[src/rtl/sdes_pkg.sv]
// Shared S-DES definitions for the block controller: sequencer states, permutation and
// S-box tables, and the IP / IP^-1 / SW helpers.
package sdes_pkg;

   typedef enum logic [2:0] {
      StNoKey,
      StKeyGen,
      StReady,
      StR1,
      StR2,
      StDone
   } state_e;

   // Table entries are 1-based S-DES bit positions, position 1 being the MSB.
   localparam int IP_TBL     [8] = '{2, 6, 3, 1, 4, 8, 5, 7};
   localparam int IP_INV_TBL [8] = '{4, 1, 3, 5, 7, 2, 8, 6};
   localparam int EP_TBL     [8] = '{4, 1, 2, 3, 2, 3, 4, 1};
   localparam int P4_TBL     [4] = '{2, 4, 3, 1};

   // S-boxes indexed by {row, col} = {b1, b4, b2, b3} of the 4-bit input.
   localparam logic [1:0] S0_TBL [16] = '{
      2'd1, 2'd0, 2'd3, 2'd2,
      2'd3, 2'd2, 2'd1, 2'd0,
      2'd0, 2'd2, 2'd1, 2'd3,
      2'd3, 2'd1, 2'd3, 2'd2
   };
   localparam logic [1:0] S1_TBL [16] = '{
      2'd0, 2'd1, 2'd2, 2'd3,
      2'd2, 2'd0, 2'd1, 2'd3,
      2'd3, 2'd0, 2'd1, 2'd0,
      2'd2, 2'd1, 2'd0, 2'd3
   };

   function automatic logic [7:0] ip(input logic [7:0] x);
      logic [7:0] r;
      r = '0;
      for (int i = 0; i < 8; i++) r[7-i] = x[8-IP_TBL[i]];
      return r;
   endfunction

   function automatic logic [7:0] ip_inv(input logic [7:0] x);
      logic [7:0] r;
      r = '0;
      for (int i = 0; i < 8; i++) r[7-i] = x[8-IP_INV_TBL[i]];
      return r;
   endfunction

   function automatic logic [7:0] sw(input logic [7:0] x);
      return {x[3:0], x[7:4]};
   endfunction

endpackage

[src/rtl/sdes_fk.sv]
// S-DES round function fK: (L, R) -> (L xor F(R, K), R). Purely combinational.
module sdes_fk
   import sdes_pkg::*;
(
   input  logic [7:0] data,
   input  logic [7:0] key,
   output logic [7:0] result
);

   logic [7:0] ep;
   logic [7:0] mixed;
   logic [3:0] sbox;
   logic [3:0] p4;

   always_comb begin
      ep = '0;
      p4 = '0;
      for (int i = 0; i < 8; i++) ep[7-i] = data[4-EP_TBL[i]];
      mixed = ep ^ key;
      sbox  = {S0_TBL[{mixed[7], mixed[4], mixed[6], mixed[5]}],
               S1_TBL[{mixed[3], mixed[0], mixed[2], mixed[1]}]};
      for (int i = 0; i < 4; i++) p4[3-i] = sbox[4-P4_TBL[i]];
      result = {data[7:4] ^ p4, data[3:0]};
   end

endmodule

[src/rtl/sdes_block_ctrl.sv]
// S-DES sequencer: loads a key into the external key generator, latches K1/K2, then runs
// one block per four cycles. Define SDES_BLOCK_CNT_EN to add the blk_cnt completion counter.
module sdes_block_ctrl
   import sdes_pkg::*;
#(
   parameter int unsigned KEY_SETTLE = 2
) (
   input  logic       clk,
   input  logic       rst_n,
   input  logic       key_load,
   input  logic [9:0] key_in,
   output logic       key_ready,
   output logic [9:0] kg_key,
   output logic       kg_enable_n,
   input  logic [7:0] kg_k1,
   input  logic [7:0] kg_k2,
   input  logic       in_valid,
   output logic       in_ready,
   input  logic [7:0] in_data,
   input  logic       in_decrypt,
   output logic       out_valid,
   input  logic       out_ready,
   output logic [7:0] out_data
`ifdef SDES_BLOCK_CNT_EN
   ,
   output logic [15:0] blk_cnt
`endif
);

   state_e     state_q, state_d;
   logic [3:0] cnt_q, cnt_d;
   logic [9:0] kg_key_q, kg_key_d;
   logic [7:0] k1_q, k1_d, k2_q, k2_d;
   logic [7:0] ka_q, ka_d, kb_q, kb_d;
   logic [7:0] data_q, data_d;
   logic [7:0] out_data_q, out_data_d;
   logic       key_accept;
   logic [7:0] fk_key, fk_out;

   sdes_fk u_fk (
      .data   (data_q),
      .key    (fk_key),
      .result (fk_out)
   );

   always_comb begin
      state_d    = state_q;
      cnt_d      = cnt_q;
      kg_key_d   = kg_key_q;
      k1_d       = k1_q;
      k2_d       = k2_q;
      ka_d       = ka_q;
      kb_d       = kb_q;
      data_d     = data_q;
      out_data_d = out_data_q;
      key_accept = 1'b0;
      fk_key     = (state_q == StR1) ? ka_q : kb_q;

      unique case (state_q)
         StNoKey: key_accept = key_load;
         StKeyGen: begin
            if (cnt_q == 4'd1) begin
               k1_d    = kg_k1;
               k2_d    = kg_k2;
               state_d = StReady;
            end else begin
               cnt_d = cnt_q - 4'd1;
            end
         end
         StReady: begin
            // A key reload takes priority; in_ready is held low in that cycle.
            if (key_load) begin
               key_accept = 1'b1;
            end else if (in_valid) begin
               data_d  = ip(in_data);
               ka_d    = in_decrypt ? k2_q : k1_q;
               kb_d    = in_decrypt ? k1_q : k2_q;
               state_d = StR1;
            end
         end
         StR1: begin
            data_d  = sw(fk_out);
            state_d = StR2;
         end
         StR2: begin
            out_data_d = ip_inv(fk_out);
            state_d    = StDone;
         end
         StDone: if (out_ready) state_d = StReady;
         default: state_d = StNoKey;
      endcase

      if (key_accept) begin
         kg_key_d = key_in;
         cnt_d    = 4'(KEY_SETTLE);
         state_d  = StKeyGen;
      end
   end

   always_ff @(posedge clk or negedge rst_n) begin
      if (!rst_n) begin
         state_q    <= StNoKey;
         cnt_q      <= '0;
         kg_key_q   <= '0;
         k1_q       <= '0;
         k2_q       <= '0;
         ka_q       <= '0;
         kb_q       <= '0;
         data_q     <= '0;
         out_data_q <= '0;
      end else begin
         state_q    <= state_d;
         cnt_q      <= cnt_d;
         kg_key_q   <= kg_key_d;
         k1_q       <= k1_d;
         k2_q       <= k2_d;
         ka_q       <= ka_d;
         kb_q       <= kb_d;
         data_q     <= data_d;
         out_data_q <= out_data_d;
      end
   end

   assign kg_key      = kg_key_q;
   assign kg_enable_n = (state_q != StKeyGen);
   assign key_ready   = state_q inside {StReady, StR1, StR2, StDone};
   assign in_ready    = (state_q == StReady) && !key_load;
   assign out_valid   = (state_q == StDone);
   assign out_data    = out_data_q;

`ifdef SDES_BLOCK_CNT_EN
   logic [15:0] blk_cnt_q;

   always_ff @(posedge clk or negedge rst_n) begin
      if (!rst_n) begin
         blk_cnt_q <= '0;
      end else if (key_accept) begin
         blk_cnt_q <= '0;
      end else if (out_valid && out_ready && (blk_cnt_q != 16'hFFFF)) begin
         blk_cnt_q <= blk_cnt_q + 16'd1;
      end
   end

   assign blk_cnt = blk_cnt_q;
`endif

endmodule
[config.mk]
export PLATFORM = asap7
export DESIGN_NAME = sdes_block_ctrl
export DESIGN_NICKNAME = d
export VERILOG_FILES = /design/src/rtl/sdes_pkg.sv /design/src/rtl/sdes_fk.sv /design/src/rtl/sdes_block_ctrl.sv
export SDC_FILE = /design/constraint.sdc
export NUM_CORES = 1
export LEC_CHECK = 0
export BUFFER_PORTS_ARGS = -buffer_cell BUFx2_ASAP7_75t_R
export CAP_MARGIN = 20
export CORE_MARGIN = 1.5
export CORE_UTILIZATION = 47
export CORNER = TC
export DETAILED_ROUTE_END_ITERATION = 10
export HOLD_SLACK_MARGIN = 8.0
export PLACE_DENSITY = 0.69
export SYNTH_ARGS = -nofsm -noshare
export SYNTH_HDL_FRONTEND = slang
export SYNTH_SLANG_ARGS = --single-unit
[constraint.sdc]
# times in ps, capacitances in fF
create_clock -name clk -period 830 [get_ports clk]
set_input_delay 41.5 -clock clk [delete_from_list [all_inputs] [get_ports clk]]
set_output_delay 41.5 -clock clk [all_outputs]
set_load 5 [all_outputs]
## After elaboration in Yosys (flattened, before gate mapping)

Memories as Yosys holds them, arrays and structs flattened.
Cells that the tools add are included.

| word-level totals | value |
|---|---|
| register bits | 65 |
| memories | 2 |
| bits in read-only memories | 64 |
| input port bits | 40 |
| word-level logic and storage cells | 66 |

| cells by class | value |
|---|---|
| $add $sub $neg | 1 |
| equality and inequality tests | 15 |
| reductions and logical operators | 11 |
| magnitude comparators | 2 |
| mux-type cells | 21 |
| bitwise logic cells | 5 |

Memory list:

| memory | words | width | rd ports | clocked after Yosys merged registers in | write ports | line | RTL |
|---|---|---|---|---|---|---|---|
| (name not given) | 16 | 2 | 1 | 0 | 0 | sdes_fk.sv:21 | `S1_TBL[{mixed[3], mixed[0], mixed[2], mixed[1]}]};` |
| (name not given) | 16 | 2 | 1 | 0 | 0 | sdes_fk.sv:20 | `sbox = {S0_TBL[{mixed[7], mixed[4], mixed[6], mixed[5]}],` |

Operator list:

| kind | number |
|---|---|
| $mux 8 | 5 |
| $pmux 3 s6 | 1 |
| $pmux 8 s2 | 1 |
| $mux 3 | 5 |
| $mux 4 | 3 |
| $ge 5x5->1 const B | 2 |
| $not 4->5 | 2 |
| $ne 3x3->1 const B | 3 |
| $mux 2 | 4 |
| $ne 2x2->1 const B | 4 |
| $xor 8x8->8 | 1 |
| $eq 3x2->1 const B | 2 |
| $eq 3x3->1 const B | 2 |
| $ne 3x1->1 const B | 2 |
| $reduce_and 3->1 | 2 |
| $reduce_and 5->1 | 1 |
| $eq 4x1->1 const B | 1 |
| $reduce_and 2->1 | 2 |
| $reduce_bool 2->1 | 2 |
| $reduce_bool 4->1 | 1 |
| $sub 4x1->4 const B | 1 |
| $xor 4x4->4 | 1 |
| $eq 3x1->1 const B | 1 |
| $logic_not 3->1 | 1 |
| 5 further kinds | 5 |

## Longest topological paths before layout

Gate-level depths: netlist (run 1).

| depth | value |
|---|---|
| word-level depth | 9 |
| gate-level depth with buffers | 9 |
| depth with buffers taken out | 7 |

## Cells and area by module

From an unflattened synthesis (run 1), not the netlist that was laid out.

| second synthesis, totals | value |
|---|---|
| cells, all modules | 379 |
| area total of the unflattened synthesis | 52.955 µm² |

Modules (own cells, without submodules):

| module | cells each | area an instance (µm²) | times used | sequential area each (µm²) |
|---|---|---|---|---|
| sdes_block_ctrl | 344 | 48.756 | 1 | 24.640 |
| sdes_fk | 35 | 4.199 | 1 | 0.000 |

## Worst setup path before layout (run 1)

No wires, ideal clock.

| timing | value |
|---|---|
| path kind | register to register |
| from | register state_q[1] |
| to | register out_data_q[7], in the netlist out_data[7] |
| cell stages (with the launch flop) | 9 |
| arrival time | 306.9 ps |
| required time | 809.2 ps |
| buffers on the path | 1 |
| path slack | 502.3 ps |
| setup time | 20.8 ps |
| path through | DFFASRHQNx1 > INVx4 > BUFx12f > AND4x1 > OA21x2 > OA211x2 > AOI211x1 > AO222x2 > NOR2x2 |

| between the ends | value |
|---|---|
| word-level cells in the longest chain between the ends | 8 |
| elaborated cells between the ends (all ways) | 9 |

Ends and longest elaborated chain:

| item | line | RTL |
|---|---|---|
| start, declared | sdes_block_ctrl.sv:30 | `state_e state_q, state_d;` |
| start signal, assigned | sdes_block_ctrl.sv:102 | `state_q <= StNoKey;` |
| start signal, assigned | sdes_block_ctrl.sv:112 | `state_q <= state_d;` |
| $eq 3x2->1 | sdes_block_ctrl.sv:57 | `fk_key = (state_q == StR1) ? ka_q : kb_q;` |
| $mux 8 | sdes_block_ctrl.sv:57 |  |
| $xor 8x8->8 | sdes_fk.sv:19 | `mixed = ep ^ key;` |
| $not 4->5 (implied by the code) | sdes_fk.sv:20 |  |
| $mem_v2 16x2 | n/a |  |
| $mux 2 (implied by the code) (2 in series) | sdes_fk.sv:20 |  |
| $xor 4x4->4 | sdes_fk.sv:23 | `result = {data[7:4] ^ p4, data[3:0]};` |
| end signal, assigned | sdes_block_ctrl.sv:120 | `out_data_q <= out_data_d;` |
| end, declared | sdes_block_ctrl.sv:36 | `logic [7:0] out_data_q, out_data_d;` |

Several ways; a longest one is shown, not always the timed one. The select of a mux whose other input is x is not followed.
A chain may end at the register's enable or synchronous reset.

## Worst setup path in the final report (run 1)

| timing | value |
|---|---|
| from | register state_q[1] |
| to | register data_q[2] |

| between the ends | value |
|---|---|
| word-level cells in the longest chain between the ends | 9 |
| elaborated cells between the ends (all ways) | 14 |

Ends and longest elaborated chain:

| item | line | RTL |
|---|---|---|
| $eq 3x2->1 | sdes_block_ctrl.sv:57, sdes_block_ctrl.sv:59 |  |
| $mux 8 | sdes_block_ctrl.sv:57 |  |
| $xor 8x8->8 | sdes_fk.sv:19 |  |
| $not 4->5 (implied by the code) | sdes_fk.sv:21 |  |
| $mem_v2 16x2 | n/a |  |
| $mux 2 (implied by the code) (2 in series) | sdes_fk.sv:21 |  |
| $xor 4x4->4 | sdes_fk.sv:23 |  |
| $pmux 8 s2 | sdes_block_ctrl.sv:59 | `unique case (state_q)` |
| end signal, assigned | sdes_block_ctrl.sv:119 | `data_q <= data_d;` |
| end, declared | sdes_block_ctrl.sv:35 | `logic [7:0] data_q, data_d;` |

Several ways; a longest one is shown, not always the timed one. The select of a mux whose other input is x is not followed.

==> results of run 1 <==
## layer usage
layer / global-route usage / routed length [um] / up-vias
M3: 0.122 / 477 / 164
M7: 0 / 0 / -
M1: - / - / 1560
M4: 0.0238 / 74 / 51
M6: 0 / 0 / 0
M2: 0.143 / 413 / 2076
M5: 0.0312 / 58 / 2
## sequential cells by signal, indices dropped and copies added, names as in the netlist
signal	count
cnt_q	4
data_q	8
k1_q	8
k2_q	8
ka_q	8
kb_q	8
kg_key	10
out_data	8
state_q	3
## per-stage QoR
| stage | setup slack, ps | hold WS [ps] | area (um^2) | utilization | power [mW] |
|---|---|---|---|---|---|
| after CTS | 406 | 9.70 | 67.7 | 0.572 | 0.560 |
| final | 401 | 12.4 | 68.6 | 0.580 | 0.559 |
| after detailed placement | 411 | 66.3 | 64.0 | 0.541 | 0.490 |
| after global placement | 421 | 66.0 | 64.0 | 0.541 | 0.485 |
| after global routing | 395 | 8.22 | 68.6 | 0.580 | 0.581 |
| after floorplan | 502 | 20.3 | 59.8 | - | 0.459 |
## how the worst max path moves through the flow
stage,from,to,slack [ps]
floorplan,state_q[1]$_DFFE_PN0P_,out_data[7]$_DFFE_PN0P_,502
global placement,state_q[1]$_DFFE_PN0P_,data_q[2]$_DFFE_PN0P_,421
detailed placement,state_q[1]$_DFFE_PN0P_,data_q[2]$_DFFE_PN0P_,411
CTS,state_q[1]$_DFFE_PN0P_,data_q[2]$_DFFE_PN0P_,406
global route,state_q[1]$_DFFE_PN0P_,data_q[1]$_DFFE_PN0P_,395
finish,state_q[1]$_DFFE_PN0P_,data_q[2]$_DFFE_PN0P_,401
## worst register-to-register path: cells and delay by family (launching register included)
| kind | cells | stage delay [ps] |
|---|---|---|
| AOI/OAI and AO/OA | 2 | 72 |
| DFF | 1 | 112 |
| buffers and inverters | 2 | 48 |
| and+or+nand+nor | 3 | 180 |
## power groups by stage
stage               clock network, mW  registers, mW  logic [mW]
floorplan                           0          0.180       0.280
global placement                    0          0.199       0.286
detailed placement                  0          0.199       0.290
CTS                            0.0697          0.197       0.293
global route                   0.0730          0.200       0.308
finish                         0.0689          0.197       0.293
## repair_timing
action,4_1_cts,5_1_grt
endpoints found under the hold margin,26,13
setup buffers,0,0
hold buffers,26,13
## cells in the final DEF, fill, tap and decap left out, drive strengths merged
cell       synthesis  routed
BUF               29     112
DFFASRHQN         65      65
TIEHI              1      65
INV               47      52
AO21              51      51
NOR2              49      49
NAND2             35      35
OA21              26      26
AND4              12      12
OA211             11      11
AND2               9       9
OA31               9       9
AOI211             9       9
OR3                8       8
AND3               6       6
AOI21              6       6
XOR2               5       5
NOR3               5       5
OAI21              4       4
XNOR2              4       4
AO221              2       2
OR2                2       2
AO222              1       1
OR4                1       1
AOI221             1       1
AO32               1       1
OA22               1       1
## final cells by class
class	instances	area, um^2	share of cell area
multi-input combinational	258	27.5	0.400
sequential	65	24.6	0.359
timing repair buffer	101	7.38	0.108
tie	65	2.84	0.0414
tap	80	2.33	0.0340
inverter	47	2.20	0.0321
clock buffer	11	1.33	0.0193
clock inverter	5	0.437	0.00637
## logic make-up (layout without fill, tap and decap cells)
| logic type | count (synthesis) | count (layout) | synth area share |
|---|---|---|---|
| xor+xnor | 9 | 9 | 0.0256 |
| flops | 65 | 65 | 0.432 |
| simple gates | 127 | 127 | 0.210 |
| compound gates | 122 | 122 | 0.246 |
| buf+inv | 76 | 164 | 0.0859 |
| other cells | 1 | 65 | 0.000767 |
==> flow_summary.toml, run 1 <==
[status]
outcome = "completed"

[clock_tree]
htreeDepth = 3
clk_latency_ps = 64
cts_root_buf = "BUFx4"
cts_tree = "built"
clk_path_buf_depth = 2
clock_sinks = 65
clk_pin_slew_worst_paths_ps = 23
cts_resized = 0
numCtsBuffers = 9

[yosys]
async_reset_ff_frac = 1.00
synth_area_per_cell_um2 = 0.143
synth_flop_cell = "DFFASRHQNx1"
yosysSeqAreaShare = 0.432
netlist_area_um2 = 57.0
yosysMostFrequentCell = "DFFASRHQNx1"
postSynthCellCount = 400
synth_commonest_cells = "DFFASRHQNx1 (65), AO21x1 (51), NOR2x1 (48)"
ys_top_cells_by_area = "DFFASRHQNx1 (43%), AO21x1 (7.8%), NOR2x1 (7.4%)"
yosysWarnings = 1
synth_top_area_frac = 0.432
ys_ff_latch = 65
netlist.top_cell.by_area = "DFFASRHQNx1"
synth_cell_types = 41

[sta]
slew_violations = 0
rsz0062_at_grt = "no"
finalCritPeriodShare = 0.517
setup_viol = 0
max_freq_mhz = 2330
period_needed_ps = 429
max_slew_margin = 0.283
worstMarginPinSlew_ps = 230
finClkSkew_ps = 3.92
finalHoldViolations = 0
setup-tns-final_ps = 0

[power_and_ir_drop]
comb_power_share = 0.525
clkPwrFrac = 0.123
power.density_nw_per_um2 = 8140
seq_power_share = 0.352
p_leak_nw = 43.0
switchingPower_mw = 0.236
p_int_mw = 0.322
vdd_drop_max_uv = 4070
sw_frac_of_total = 0.423

[grt]
gr-total-overflow = 0
grt_pass1_wl_um = 1650
grt_max_degree = 66
grt_pass1_vias = 3623
track_usage = 0.0649

[final_layout]
post_layout_nonfiller_instances = 632
area_growth_pct = 20.3
num-fill-cells = 643
fin_nets = 587
antenna_cells = 0
drive_gt1_frac = 0.351

[setup_path]
path_delay_family = "simple AND/OR/NAND/NOR gates"
reg2reg_depth = 7
timing.rr.end = "data_q[2]$_DFFE_PN0P_"
reg2reg_slack_ps = 401
cp-start-kind = "flop"
critPathCaptureType = "flop"
crit_fanout = 48
cp.required_ps = 877
timing.rr.start = "state_q[1]$_DFFE_PN0P_"
max_stage_delay_ps = 112
slowest_stage = "DFFASRHQNx1"
crit_arrival_ps = 476
worstPathCellList = "INVx4 -> AND4x1 -> AND2x2 -> NAND2x1 -> OA211x2 -> INVx1 -> OA31x2"
crit_type = "reg2reg"
critPathBufInv = 2
crit_cells = 7

[die]
coreArea_um2 = 118
die-area_um2 = 196
io_pins = 62
die_h_um = 14.0
start_util = 0.482
num_rows = 40
die_x_um = 14.0

[job]
maxCapViolCount = 0

[drt]
drc = 0
first_iter_violations = 49
wl_per_cell_um = 1.62
num_vias = 3853
vias_per_cell = 6.10
ant_nets = 0
firstDrtPassIters = 3
routed_wirelength_um = 1020

[min_path]
hold_path_class = "in2reg"
min_to = "kg_key[1]$_DFFE_PN0P_"
hold_path_startpoint = "key_in[1]"
worst_hold_path.num_cells = 3

[place]
port_buffers = 61
gp_congestion = 0.540
placed_cells = 577
dpl.hpwl_um = 732
Note: power is estimated with default switching activity, not from simulation.
==> inputs of run 2 (changes only) <==
- PLACE_DENSITY: 0.69 -> 0.72
- clock period: 830 -> 365 ps (I/O delays scaled with it)
==> run 2 against run 1 <==
Sequential share of layout area is 2.3 points lower. First-iteration DRC count is 55% higher. Sequential power is 120% higher. Worst setup slack worse by 380 ps. Register-to-register slack worse by 380 ps. Total power is 140% higher. Flip-flop and latch count stayed put. Count of clock-buffer cells in the layout is 1 higher. Combinational power grew to 2.5 times the previous value. Largest power group unchanged.
==> flow_summary.toml, run 2 (same netlist as run 1, synthesis figures left out) <==
[status]
outcome = "completed"

[job]
maxCapViolCount = 0

[final_layout]
mostFrequentLayoutCells = "BUFx2 (149), DFFASRHQNx1 (65), TIEHIx1 (65), AO21x1 (51), NOR2x1 (48)"
final_common_cell = "BUFx2"
fin_util = 0.620
area_growth_pct = 28.6
num-fill-cells = 594
largest_reg_flops = 10
drive_gt1_frac = 0.416
antenna_cells = 0
fin_nets = 648

[drt]
routed_wirelength_um = 1080
firstDrtPassIters = 2
wl_m2_um = 406
ant_nets = 0
wl_m4_um = 75
vias_per_cell = 6.11
drc = 0
wl_per_cell_um = 1.56
first_iter_violations = 76
wl_m3_um = 540
num_vias = 4236

[power_and_ir_drop]
p_leak_nw = 48.9
vdd_drop_max_uv = 8470
power.density_nw_per_um2 = 18100
p_int_mw = 0.783
seq_power_share = 0.327
switchingPower_mw = 0.546
sw_frac_of_total = 0.411
clkPwrFrac = 0.117
comb_power_share = 0.556

[setup_path]
crit_type = "reg2reg"
slowest_stage = "DFFASRHQNx1"
reg2reg_slack_ps = 24
max_stage_delay_ps = 72
reg2reg_depth = 7
cp.required_ps = 410
cp-start-kind = "flop"
critPathBufInv = 1
timing.rr.end = "data_q[1]$_DFFE_PN0P_"
path_delay_family = "compound AO/OA/AOI/OAI gates"
critPathCaptureType = "flop"
crit_fanout = 13
worstPathCellList = "BUFx3 -> OR3x2 -> AO21x1 -> XOR2x2 -> AOI211x1 -> NOR3x1 -> OA31x2"
timing.rr.start = "state_q[0]$_DFFE_PN0P_"
crit_arrival_ps = 386

[clock_tree]
clk_pin_slew_worst_paths_ps = 22
clk_latency_ps = 62
clk_path_buf_depth = 2
cts_resized = 0
cts_root_buf = "BUFx4"
clock_sinks = 65
htreeDepth = 3
cts_tree = "built"
numCtsBuffers = 9

[min_path]
hold_path_startpoint = "key_load"
min_to = "cnt_q[2]$_DFFE_PN0P_"
worst_hold_path.num_cells = 4
hold_path_class = "in2reg"

[sta]
finalCritPeriodShare = 0.933
worstMarginPinSlew_ps = 169
setup_viol = 0
finalHoldViolations = 0
max_slew_margin = 0.472
finClkSkew_ps = 3.78
max_freq_mhz = 2940
setup-tns-final_ps = 0
setup_ws_ps = 24.4
period_needed_ps = 341
rsz0062_at_grt = "no"
slew_violations = 0

[grt]
grt_max_degree = 39
gr-total-overflow = 0
track_usage = 0.0693
grt_pass1_wl_um = 1810
grt_pass1_vias = 4055

[place]
post-place-ws_ps = 27.6
port_buffers = 61
gp_congestion = 0.524
dpl.hpwl_um = 749

[die]
die_h_um = 14.0
start_util = 0.482
die-area_um2 = 196
num_rows = 40
coreArea_um2 = 118
io_pins = 62
die_x_um = 14.0
-- run 2: cell types whose count changed in the layout (fill, tap and decap cells not counted) --
cell    delta
BUFx2     +49
INVx5      -1
BUFx6f     +2
BUFx8      +2
BUFx10     -1
BUFx3     +10
INVx4      -3
INVx3      +3
-- run 2: metal layers --
| metal | vias up | share of wire | GRT usage |
|---|---|---|---|
| M3 | 173 | 0.50 | 0.141 |
| M7 | - | 0 | 0 |
| M6 | 0 | 0 | 0 |
| M4 | 53 | 0.069 | 0.0201 |
| M2 | 2327 | 0.38 | 0.148 |
| M5 | 0 | 0.052 | 0.0304 |
| M1 | 1683 | - | - |
-- run 2: worst min-delay path, stage by stage --
cell and delay, ps:
BUFx2 14, BUFx2 21, INVx1 12, OA22x2 24
-- run 2: power groups by stage --
stage | Clock (mW) | Combinational (mW) | Sequential [mW]
final | 0.156 | 0.739 | 0.434
after global routing | 0.165 | 0.776 | 0.442
after CTS | 0.158 | 0.739 | 0.434
after detailed placement | 0 | 0.690 | 0.440
after global placement | 0 | 0.680 | 0.439
after floorplan | 0 | 0.636 | 0.408
-- run 2: cell type report --
type / instances / area (um^2) / share of cell area
multi-input cells: 258 / 27.5 / 0.374
flip-flops and latches: 65 / 24.6 / 0.336
repair buffers: 162 / 12.1 / 0.165
tie cells: 65 / 2.84 / 0.0388
well taps: 80 / 2.33 / 0.0318
inverters: 47 / 2.20 / 0.0300
clock buffers: 12 / 1.47 / 0.0201
clock inverters: 4 / 0.292 / 0.00398
-- run 2: worst max-delay path by stage --
stage | start | depth (start not counted) | end | slack [ps]
detailed placement | state_q[0]$_DFFE_PN0P_ | 7 | out_data[5]$_DFFE_PN0P_ | 28
global placement | state_q[0]$_DFFE_PN0P_ | 7 | out_data[5]$_DFFE_PN0P_ | 31
CTS | state_q[0]$_DFFE_PN0P_ | 7 | out_data[5]$_DFFE_PN0P_ | 24
finish | state_q[0]$_DFFE_PN0P_ | 7 | data_q[1]$_DFFE_PN0P_ | 24
floorplan | state_q[1]$_DFFE_PN0P_ | 8 | out_data[7]$_DFFE_PN0P_ | 37
global route | state_q[0]$_DFFE_PN0P_ | 7 | out_data[5]$_DFFE_PN0P_ | 14
-- run 2: through the flow --
stage	instance area, um^2	hold WS, ps	total power [mW]	cells
detailed placement	65.2	43.0	1.13	589
global placement	65.2	42.8	1.12	589
floorplan	59.8	-2.91	1.04	464
global route	73.4	8.51	1.38	693
finish	73.4	10.6	1.33	693
CTS	73.4	8.10	1.33	693
-- run 2: repair_timing --
action | in CTS | in global routing
setup buffers | 0 | 0
hold endpoints to repair | 70 | 0
hold buffers | 88 | 0
